`config.mk`:
```
export PLATFORM = ihp-sg13g2
export DESIGN_NAME = acc_cpu_param_flat
export DESIGN_NICKNAME = d
export VERILOG_FILES = /design/src/rtl/acc_cpu_param_if.sv /design/src/rtl/acc_cpu_param.sv /design/src/flat_wrapper.sv
export SDC_FILE = /design/constraint.sdc
export NUM_CORES = 1
export LEC_CHECK = 0
export BUFFER_PORTS_ARGS = -buffer_cell sg13g2_buf_4
export CAP_MARGIN = 20
export CORE_ASPECT_RATIO = 1.25
export CORE_UTILIZATION = 60
export DETAILED_ROUTE_END_ITERATION = 10
export PLACE_DENSITY = 0.8
export SYNTH_ARGS = -nofsm -noshare
export SYNTH_HDL_FRONTEND = slang
export SYNTH_SLANG_ARGS = --single-unit
```
`constraint.sdc`:
```
create_clock -name clk -period 2 [get_ports clk]
set_input_delay 0.2 -clock clk [delete_from_list [all_inputs] [get_ports clk]]
set_output_delay 0.2 -clock clk [all_outputs]
set_load 0.05 [all_outputs]
```
`src/rtl/acc_cpu_param_if.sv`:
```
// Program-load, wakeup and architectural status signals of the accumulator CPU.
// The master side loads programs and observes the core; the slave side is the core.
interface acc_cpu_param_if #(
  parameter int DW = 4,
  parameter int AW = 4
);
  logic            wakeup;
  logic            prog_we;
  logic [AW-1:0]   prog_addr;
  logic [DW+3:0]   prog_wdata;
  logic [DW-1:0]   acc;
  logic [AW-1:0]   pc;
  logic            zero;
  logic            carry;
  logic            sleeping;
  logic            halted;

  modport master (
    output wakeup, prog_we, prog_addr, prog_wdata,
    input  acc, pc, zero, carry, sleeping, halted
  );

  modport slave (
    input  wakeup, prog_we, prog_addr, prog_wdata,
    output acc, pc, zero, carry, sleeping, halted
  );
endinterface

```
`src/rtl/acc_cpu_param.sv`:
```
// Parametrised accumulator CPU: FETCH/DECODE/EXECUTE with Z/C flags, branches,
// SLEEP/wakeup and HALT. Program memory is loaded through a write port.
module acc_cpu_param #(
  parameter int DW = 4,
  parameter int AW = 4
) (
  input  logic          clk,
  input  logic          reset,
  acc_cpu_param_if.slave bus
);
  localparam int DEPTH = 1 << AW;
  localparam int IW    = DW + 4;

  localparam logic [2:0] S_FETCH   = 3'd0;
  localparam logic [2:0] S_DECODE  = 3'd1;
  localparam logic [2:0] S_EXECUTE = 3'd2;
  localparam logic [2:0] S_SLEEP   = 3'd3;
  localparam logic [2:0] S_HALT    = 3'd4;

  localparam logic [3:0] OP_LDI  = 4'h1;
  localparam logic [3:0] OP_ADD  = 4'h2;
  localparam logic [3:0] OP_SUB  = 4'h3;
  localparam logic [3:0] OP_AND  = 4'h4;
  localparam logic [3:0] OP_OR   = 4'h5;
  localparam logic [3:0] OP_STA  = 4'h6;
  localparam logic [3:0] OP_XNOR = 4'h7;
  localparam logic [3:0] OP_SLP  = 4'h8;
  localparam logic [3:0] OP_JMP  = 4'h9;
  localparam logic [3:0] OP_JZ   = 4'hA;
  localparam logic [3:0] OP_JC   = 4'hB;
  localparam logic [3:0] OP_LDA  = 4'hC;
  localparam logic [3:0] OP_HLT  = 4'hD;

  localparam logic [AW-1:0] PC_ONE = 1;

  logic [IW-1:0] r_imem [DEPTH];
  logic [DW-1:0] r_dmem [DEPTH];

  logic [2:0]    r_state;
  logic [IW-1:0] r_ir;
  logic [3:0]    r_op;
  logic [DW-1:0] r_imm;
  logic [DW-1:0] r_acc;
  logic [AW-1:0] r_pc;
  logic          r_z;
  logic          r_c;

  logic [AW-1:0] w_addr;
  logic [DW-1:0] w_d;
  logic [DW:0]   w_sum;
  logic [3:0]    w_ir_op;
  logic [DW-1:0] w_acc_n;
  logic          w_c_n;
  logic          w_acc_wr;
  logic [AW-1:0] w_pc_n;

  assign w_addr  = r_imm[AW-1:0];
  assign w_d     = r_dmem[w_addr];
  assign w_sum   = {1'b0, r_acc} + {1'b0, w_d};
  assign w_ir_op = r_ir[IW-1:DW];

  always_comb begin
    w_acc_n  = r_acc;
    w_c_n    = r_c;
    w_acc_wr = 1'b0;
    w_pc_n   = r_pc;
    case (r_op)
      OP_LDI:  begin w_acc_n = r_imm;            w_acc_wr = 1'b1; end
      OP_ADD:  begin {w_c_n, w_acc_n} = w_sum;   w_acc_wr = 1'b1; end
      OP_SUB:  begin
        w_acc_n  = r_acc - w_d;
        w_c_n    = (r_acc < w_d);
        w_acc_wr = 1'b1;
      end
      OP_AND:  begin w_acc_n = r_acc & w_d;      w_c_n = 1'b0; w_acc_wr = 1'b1; end
      OP_OR:   begin w_acc_n = r_acc | w_d;      w_c_n = 1'b0; w_acc_wr = 1'b1; end
      OP_XNOR: begin w_acc_n = ~(r_acc ^ w_d);   w_c_n = 1'b0; w_acc_wr = 1'b1; end
      OP_LDA:  begin w_acc_n = w_d;              w_acc_wr = 1'b1; end
      OP_JMP:  w_pc_n = w_addr;
      OP_JZ:   if (r_z) w_pc_n = w_addr;
      OP_JC:   if (r_c) w_pc_n = w_addr;
      default: ;
    endcase
  end

  always_ff @(posedge clk or posedge reset) begin
    if (reset) begin
      r_state <= S_FETCH;
      r_ir    <= '0;
      r_op    <= '0;
      r_imm   <= '0;
      r_acc   <= '0;
      r_pc    <= '0;
      r_z     <= 1'b0;
      r_c     <= 1'b0;
    end else begin
      case (r_state)
        S_FETCH: begin
          r_ir    <= r_imem[r_pc];
          r_pc    <= r_pc + PC_ONE;
          r_state <= S_DECODE;
        end
        S_DECODE: begin
          r_op  <= w_ir_op;
          r_imm <= r_ir[DW-1:0];
          if (w_ir_op == OP_SLP)      r_state <= S_SLEEP;
          else if (w_ir_op == OP_HLT) r_state <= S_HALT;
          else                        r_state <= S_EXECUTE;
        end
        S_EXECUTE: begin
          r_acc <= w_acc_n;
          r_c   <= w_c_n;
          r_pc  <= w_pc_n;
          if (w_acc_wr) r_z <= (w_acc_n == '0);
          r_state <= S_FETCH;
        end
        S_SLEEP: if (bus.wakeup) r_state <= S_FETCH;
        S_HALT:  r_state <= S_HALT;
        default: r_state <= S_FETCH;
      endcase
    end
  end

  // Memories are never cleared; program load stays live even while reset is held.
  always_ff @(posedge clk) begin
    if (bus.prog_we) r_imem[bus.prog_addr] <= bus.prog_wdata;
  end

  always_ff @(posedge clk) begin
    if (!reset && r_state == S_EXECUTE && r_op == OP_STA) r_dmem[w_addr] <= r_acc;
  end

  assign bus.acc      = r_acc;
  assign bus.pc       = r_pc;
  assign bus.zero     = r_z;
  assign bus.carry    = r_c;
  assign bus.sleeping = (r_state == S_SLEEP);
  assign bus.halted   = (r_state == S_HALT);
endmodule

```
`src/flat_wrapper.sv`:
```
// flat-port wrapper written by rule: the top's interface ports become plain ports
module acc_cpu_param_flat 
#(
  parameter int DW = 4,
  parameter int AW = 4
)
  (clk, reset, bus_wakeup, bus_prog_we, bus_prog_addr, bus_prog_wdata, bus_acc, bus_pc, bus_zero, bus_carry, bus_sleeping, bus_halted);
  acc_cpu_param_if #(.DW(DW), .AW(AW)) bus_i ();
  input  logic clk;
  input  logic reset;
  input wire logic [$bits(bus_i.wakeup)-1:0] bus_wakeup;
  input wire logic [$bits(bus_i.prog_we)-1:0] bus_prog_we;
  input wire logic [$bits(bus_i.prog_addr)-1:0] bus_prog_addr;
  input wire logic [$bits(bus_i.prog_wdata)-1:0] bus_prog_wdata;
  output wire logic [$bits(bus_i.acc)-1:0] bus_acc;
  output wire logic [$bits(bus_i.pc)-1:0] bus_pc;
  output wire logic [$bits(bus_i.zero)-1:0] bus_zero;
  output wire logic [$bits(bus_i.carry)-1:0] bus_carry;
  output wire logic [$bits(bus_i.sleeping)-1:0] bus_sleeping;
  output wire logic [$bits(bus_i.halted)-1:0] bus_halted;
  assign bus_i.wakeup = bus_wakeup;
  assign bus_i.prog_we = bus_prog_we;
  assign bus_i.prog_addr = bus_prog_addr;
  assign bus_i.prog_wdata = bus_prog_wdata;
  assign bus_acc = bus_i.acc;
  assign bus_pc = bus_i.pc;
  assign bus_zero = bus_i.zero;
  assign bus_carry = bus_i.carry;
  assign bus_sleeping = bus_i.sleeping;
  assign bus_halted = bus_i.halted;
  acc_cpu_param #(.DW(DW), .AW(AW)) u_core (.clk(clk), .reset(reset), .bus(bus_i));
endmodule
```
==> metrics.csv, run 1 <==
metric;value;unit
post_cts_resized;0;
yosys-top-cells-area;dfrbpq_1 55%, mux2_1 18%, mux4_1 9.4%, buf_1 2.7%, o21ai_1 2.5%;
status;completed;
crit_buf_inv;0;
netlist_instances;866;
start_util;61.06;%
synth_most_common_cell;dfrbpq_1;
startpoint;u_core.r_state[0];
cts_buffers;33;
ios;28;
yosysWarnings;1;
endpoint_kind;flip-flop;
taps;0;
wl_per_cell;29.27;um
crit_path_end;u_core.r_dmem[13][3];
syn_avg_cell_area;22.92;sq um
placementRows;53;
yosys-top-cells-count;221 x dfrbpq_1, 199 x mux2_1, 75 x buf_1;
worstReg2RegEnd;u_core.r_dmem[13][3];
synth_cell_type_count;34;
finalHoldViolCount;0;
ys_seq_area_share;54.55;%
synth_area;19850;sq um
max_freq;536.7;MHz
slew_headroom;84.78;%
cap_violations;0;
grt_max_degree;9;
p_total;14.94;mW
synth_top_cell_area_share;54.55;%
power.density;649.0;nW/um^2
drc_errors;0;
grt_usage;9.200;%
antenna_found_initial;0;
synth.largest_area_cell;dfrbpq_1;
ant_nets;0;
fin_crit_sh;93.17;%
worstPathRequired;2.18;ns
finalWirelength;32950;um
fin_crit;1.863;ns
cp.arrival;2.04;ns
place_congestion;0.4899;
cts.sinks;221;
cts_htree_levels;2;
cts_tree;built;
cts_setup_buffers;0;
dp_hpwl;25440;um
fin_skew;0.004620;ns
crit_path_frequent_cell;or2_1;
finalSetupViolCount;0;
clock_path_buffers;3;
drive_gt1_share;7.105;%
via_count;7098;
insertion_delay;0.30;ns
fp.dieW;197.7;um
grt_setup_unrepaired;no;
cp_max_fo;7;
hold_path_class;in -> reg;
start_kind;flip-flop;
grt_pass1_wl;51210;um
gr-total-overflow;0;
dr.first_iter.drc_count;389;
reg2reg_slack;0.14;ns
tightest_slew;0.3817;ns
fin_tns_setup;0;ns
crit_family;simple AND/OR/NAND/NOR gates;
cp.depth;6;
first_pass_iters;5;
p_leak;749.2;nW
diodes;0;
irDropWorstVdd;7973;uV
r2r_cells;6;
vias_per_cell;6.304;
io_buffers;27;
path_clk_slew;0.03;ns
grt_pass1_vias;7507;
slew_viol_final;0;
die_h;238.3;um
cts_hold_buf;0;
path_cells;or2_1 -> or2_1 -> nor4_2 -> nand3b_1 -> nor2_1 -> mux2_1;
cts_root_buf;buf_8;
timing.rr.start;u_core.r_state[0];
die_area;47110;sq um
path_class;reg -> reg;
core_area;32500;sq um
drv_fanout;0;
nets;1143;
ys_seq_elements;221;
cp_slowest_cell;nand3b_1;
synth_ff_type;dfrbpq_1;
area_growth;15.95;%
slowest_delay;0.32;ns
[logic make-up (layout without fill, tap and decap cells)]
kind of cell / after synthesis / count (layout) / synth area share [%]
AOI/OAI and AO/OA: 99 / 99 / 4.870
xor gates and xnor gates: 6 / 6 / 0.4388
buffers and inverters: 109 / 178 / 4.434
DFF: 221 / 221 / 54.55
muxes: 248 / 248 / 27.60
other: 1 / 192 / 0.03657
and+or+nand+nor: 182 / 182 / 8.072
[routing by layer]
| layer | vias up | track usage, % | wire length [um] |
|---|---|---|---|
| Metal3 | 160 | 13.27 | 13150 |
| Metal5 | - | 0 | 24 |
| Metal4 | 4 | 0.4064 | 1255 |
| Metal1 | 3664 | - | - |
| Metal2 | 3270 | 24.27 | 18520 |
[sequential cells by signal, summed over array words and instances (netlist names)]
signal,count
u_core.r_state,3
u_core.bus.pc,4
u_core.r_ir,8
u_core.bus.carry,1
u_core.bus.acc,4
u_core.bus.zero,1
u_core.r_op,4
u_core.r_imem,128
u_core.r_dmem,64
u_core.r_imm,4
[cell usage in the layout, fill, tap and decap left out, types with 21 or more instances in the layout]
| cell type | synthesis | routed |
|---|---|---|
| a21oi_1 | 22 | 21 |
| buf_1 | 75 | 85 |
| buf_16 | 2 | 28 |
| buf_4 | 1 | 28 |
| dfrbpq_1 | 221 | 219 |
| inv_1 | 22 | 22 |
| mux2_1 | 199 | 199 |
| mux4_1 | 49 | 49 |
| nand2_1 | 57 | 57 |
| nor2_1 | 37 | 37 |
| o21ai_1 | 55 | 55 |
| tiehi | 1 | 192 |
[power by group]
group | internal (mW) | total, mW | switching [mW]
combinational | 2.07 | 3.90 | 1.83
sequential | 7.16 | 7.59 | 0.431
clock | 2.24 | 3.45 | 1.21
total | 11.5 | 14.9 | 3.47
[how the worst min path moves through the flow]
stage                      start                   to  slack [ns]  depth (start not counted)
2_1_floorplan  u_core.r_state[2]    u_core.r_state[0]        0.24                          1
3_3_place_gp   u_core.r_state[2]    u_core.r_state[0]        0.26                          1
3_5_place_dp   u_core.r_state[2]    u_core.r_state[0]        0.26                          1
4_1_cts        bus_prog_wdata[2]  u_core.r_imem[4][2]        0.09                          2
5_1_grt        bus_prog_wdata[2]  u_core.r_imem[4][2]        0.08                          2
6_report       bus_prog_wdata[2]  u_core.r_imem[4][2]         0.1                          2
[worst register-to-register path: cells and delay by family (launching register included)]
kind	cells	stage delay [ns]
simple gates	5	1.31
mux	1	0.23
flops	1	0.20
[through the flow]
step                utilization, %  hold WS [ns]  setup slack, ns  instance area, sq um  std cells
floorplan                        -        0.2368           0.3570                 21230       1057
global placement             66.43        0.2590           0.1242                 21590       1092
detailed placement           66.43        0.2598          0.07635                 21590       1092
CTS                          70.77       0.08509          0.07124                 23000       1126
global route                 70.80       0.07869          0.02281                 23010       1126
finish                       70.80       0.09807           0.1367                 23010       1126
[cell type report]
cell class / count / area (sq um)
multi-input combinational: 535 / 8139
tie: 192 / 1393
fill: 1370 / 9489
inverter: 22 / 119.8
sequential: 221 / 10830
clock buffer: 34 / 1412
timing repair buffer: 122 / 1119
No activity file was read; power rests on OpenSTA's default activity.
==> inputs of run 2 (changes only) <==
--- a/config.mk
+++ b/config.mk
@@ -7,7 +7,6 @@
 export LEC_CHECK = 0
 export BUFFER_PORTS_ARGS = -buffer_cell sg13g2_buf_4
 export CAP_MARGIN = 20
-export CORE_ASPECT_RATIO = 1.25
 export CORE_UTILIZATION = 60
 export DETAILED_ROUTE_END_ITERATION = 10
 export PLACE_DENSITY = 0.8
==> metrics.csv, run 2 (synthesized netlist as in run 1, its figures left out) <==
metric;value;unit;change
clock_path_buffers;3;;unchanged
ant_nets;0;;unchanged
drc_errors;0;;unchanged
grt_max_degree;9;;unchanged
place_congestion;0.4826;;-1.5%
power.density;651.9;nW/um^2;+0.44%
cts.sinks;221;;unchanged
finalSetupViolCount;0;;unchanged
swShare;23.49;%;+0.28 points
status;completed;;
ios;28;;unchanged
fin_tns_setup;0;ns;unchanged
cp.arrival;2.05;ns;about the same
start_kind;flip-flop;;
fp.dieW;216.9;um;+9.7%
top_regs;u_core.r_imem: 128 flops, u_core.r_dmem: 64 flops, u_core.r_ir: 8 flops;;
tightest_slew;0.3897;ns;+0.007997 ns
antenna_found_initial;0;;unchanged
hold_path_class;in -> reg;;
die_area;47030;sq um;-0.17%
diodes;0;;unchanged
wl_per_cell;29.50;um;+0.81%
cts_buffers;33;;unchanged
first_pass_iters;5;;unchanged
slew_headroom;84.46;%;-0.32 points
cts_tree;built;;
grt_pass1_wl;52260;um;+2.0%
nets;1148;;+0.44%
layout_commonest_cell;dfrbpq_1;;
cts_setup_buffers;0;;unchanged
drv_fanout;0;;unchanged
finalWirelength;33370;um;+1.3%
start_util;61.57;%;+0.51 points
finalHoldViolCount;0;;unchanged
largest_reg_flops;128;;unchanged
taps;0;;unchanged
dr.first_iter.drc_count;474;;+22%
cts_root_buf;buf_8;;
placementRows;47;;-11%
slowest_delay;0.31;ns;about the same
insertion_delay;0.30;ns;about the same
die_h;216.9;um;-9.0%
multi_input_area;8134;sq um;about the same
seqPwrFrac;50.6;%;-0.2 points
cts_htree_levels;2;;unchanged
grt_usage;9.407;%;+0.21 points
gr-total-overflow;0;;unchanged
worstPathRequired;2.19;ns;about the same
fin_area;23050;sq um;+0.17%
p_leak;735.5;nW;-1.8%
core_area;32230;sq um;-0.83%
endpoint_kind;flip-flop;;
via_count;7057;;-0.58%
fillers;1328;;-3.1%
io_buffers;27;;unchanged
dp_hpwl;25290;um;-0.58%
irDropWorstVdd;9418;uV;+18%
drive_gt1_share;6.985;%;-0.12 points
seqCellArea;10830;sq um;about the same
path_cells;buf_2 -> mux4_1 -> mux4_1 -> buf_1 -> inv_1 -> a221oi_1 -> a21oi_1 -> or4_1 -> and4_1 -> a21o_1;;
cts_hold_buf;0;;unchanged
post_cts_resized;0;;unchanged
crit_family;multiplexers;;
fin_skew;0.004757;ns;+0.0001371 ns
netSwitchingPower;3.530;mW;+1.8%
grt_pass1_vias;7459;;-0.64%
fin_crit_sh;93.15;%;about the same
p_comb_share;26.4;%;+0.3 points
clockPowerShare;23.0;%;about the same
slew_viol_final;0;;unchanged
cp_slowest_cell;mux4_1;;
cap_violations;0;;unchanged
cp_max_fo;8;;+1
max_freq;536.8;MHz;about the same
layout_common_cells;221 x dfrbpq_1, 199 x mux2_1, 192 x tiehi, 88 x buf_1, 57 x nand2_1;;
dpl-instance-area;21640;sq um;+0.24%
path_clk_slew;0.03;ns;about the same
grt_setup_unrepaired;no;;
path_class;reg -> reg;;
area_growth;16.15;%;
crit_path_frequent_cell;mux4_1;;
crit_buf_inv;3;;+3
regMostFlops;u_core.r_imem;;
p_int;11.50;mW;+0.25%
fin_crit;1.863;ns;-0.0004250 ns
vias_per_cell;6.240;;-1.0%
==> run 2: changes by cell type in the layout (fill, tap and decap cells not counted), sizes merged <==
cell | previous run | this run
buf | 156 | 161
==> run 2: power by group through the flow <==
stage | clock network, mW | logic (mW) | registers, mW
floorplan | 0 | 3.11 | 7.53
global placement | 0 | 3.85 | 7.64
detailed placement | 0 | 3.92 | 7.66
CTS | 3.49 | 3.95 | 7.61
global route | 3.63 | 4.26 | 7.68
finish | 3.46 | 3.96 | 7.61
==> run 2: final cells by class <==
cell class | count | area share [%]
repair buffers | 127 | 5.068
flip-flops and latches | 221 | 46.96
tie cells | 192 | 6.044
inverters | 22 | 0.5194
clock buffers | 34 | 6.123
multi-input cells | 535 | 35.28
==> run 2: final timing paths <==
check	startpoint	to	slack, ns	cells after the start
max	u_core.r_imm[1]	u_core.bus.zero	0.14	10
min	bus_prog_wdata[0]	u_core.r_imem[4][0]	0.10	2
max reg2reg	u_core.r_imm[1]	u_core.bus.zero	0.14	10
min reg2reg	u_core.r_state[2]	u_core.r_state[0]	0.27	1
max in group asynchronous	reset	u_core.r_ir[0]	1.22	4
min in group asynchronous	reset	u_core.bus.acc[1]	0.27	2
==> run 2: stage by stage <==
| stage | hold slack (ns) | std cells | util (%) | setup slack, ns | total power, mW |
|---|---|---|---|---|---|
| 2_1_floorplan | 0.2368 | 1057 | - | 0.3570 | 10.63 |
| 3_3_place_gp | 0.2570 | 1097 | 67.14 | 0.2184 | 11.49 |
| 3_5_place_dp | 0.2537 | 1097 | 67.14 | 0.1771 | 11.58 |
| 4_1_cts | 0.08410 | 1131 | 71.52 | 0.1669 | 15.05 |
| 5_1_grt | 0.07583 | 1131 | 71.52 | 0.04829 | 15.58 |
| 6_report | 0.1010 | 1131 | 71.52 | 0.1371 | 15.03 |
==> run 2: worst reg2reg max path, delay by kind of cell, from the launching register on <==
kind | cells | stage delay (ns)
muxes | 2 | 0.58
and+or+nand+nor | 2 | 0.30
DFF | 1 | 0.18
buffers and inverters | 3 | 0.34
AOI/OAI and AO/OA | 3 | 0.34
==> run 2: routing by layer <==
| layer | GRT usage (%) | vias up | wire length [um] |
|---|---|---|---|
| Metal1 | - | 3665 | - |
| Metal4 | 0.06515 | 2 | 898 |
| Metal5 | 0 | - | 16 |
| Metal3 | 14.13 | 158 | 14050 |
| Metal2 | 24.60 | 3232 | 18410 |
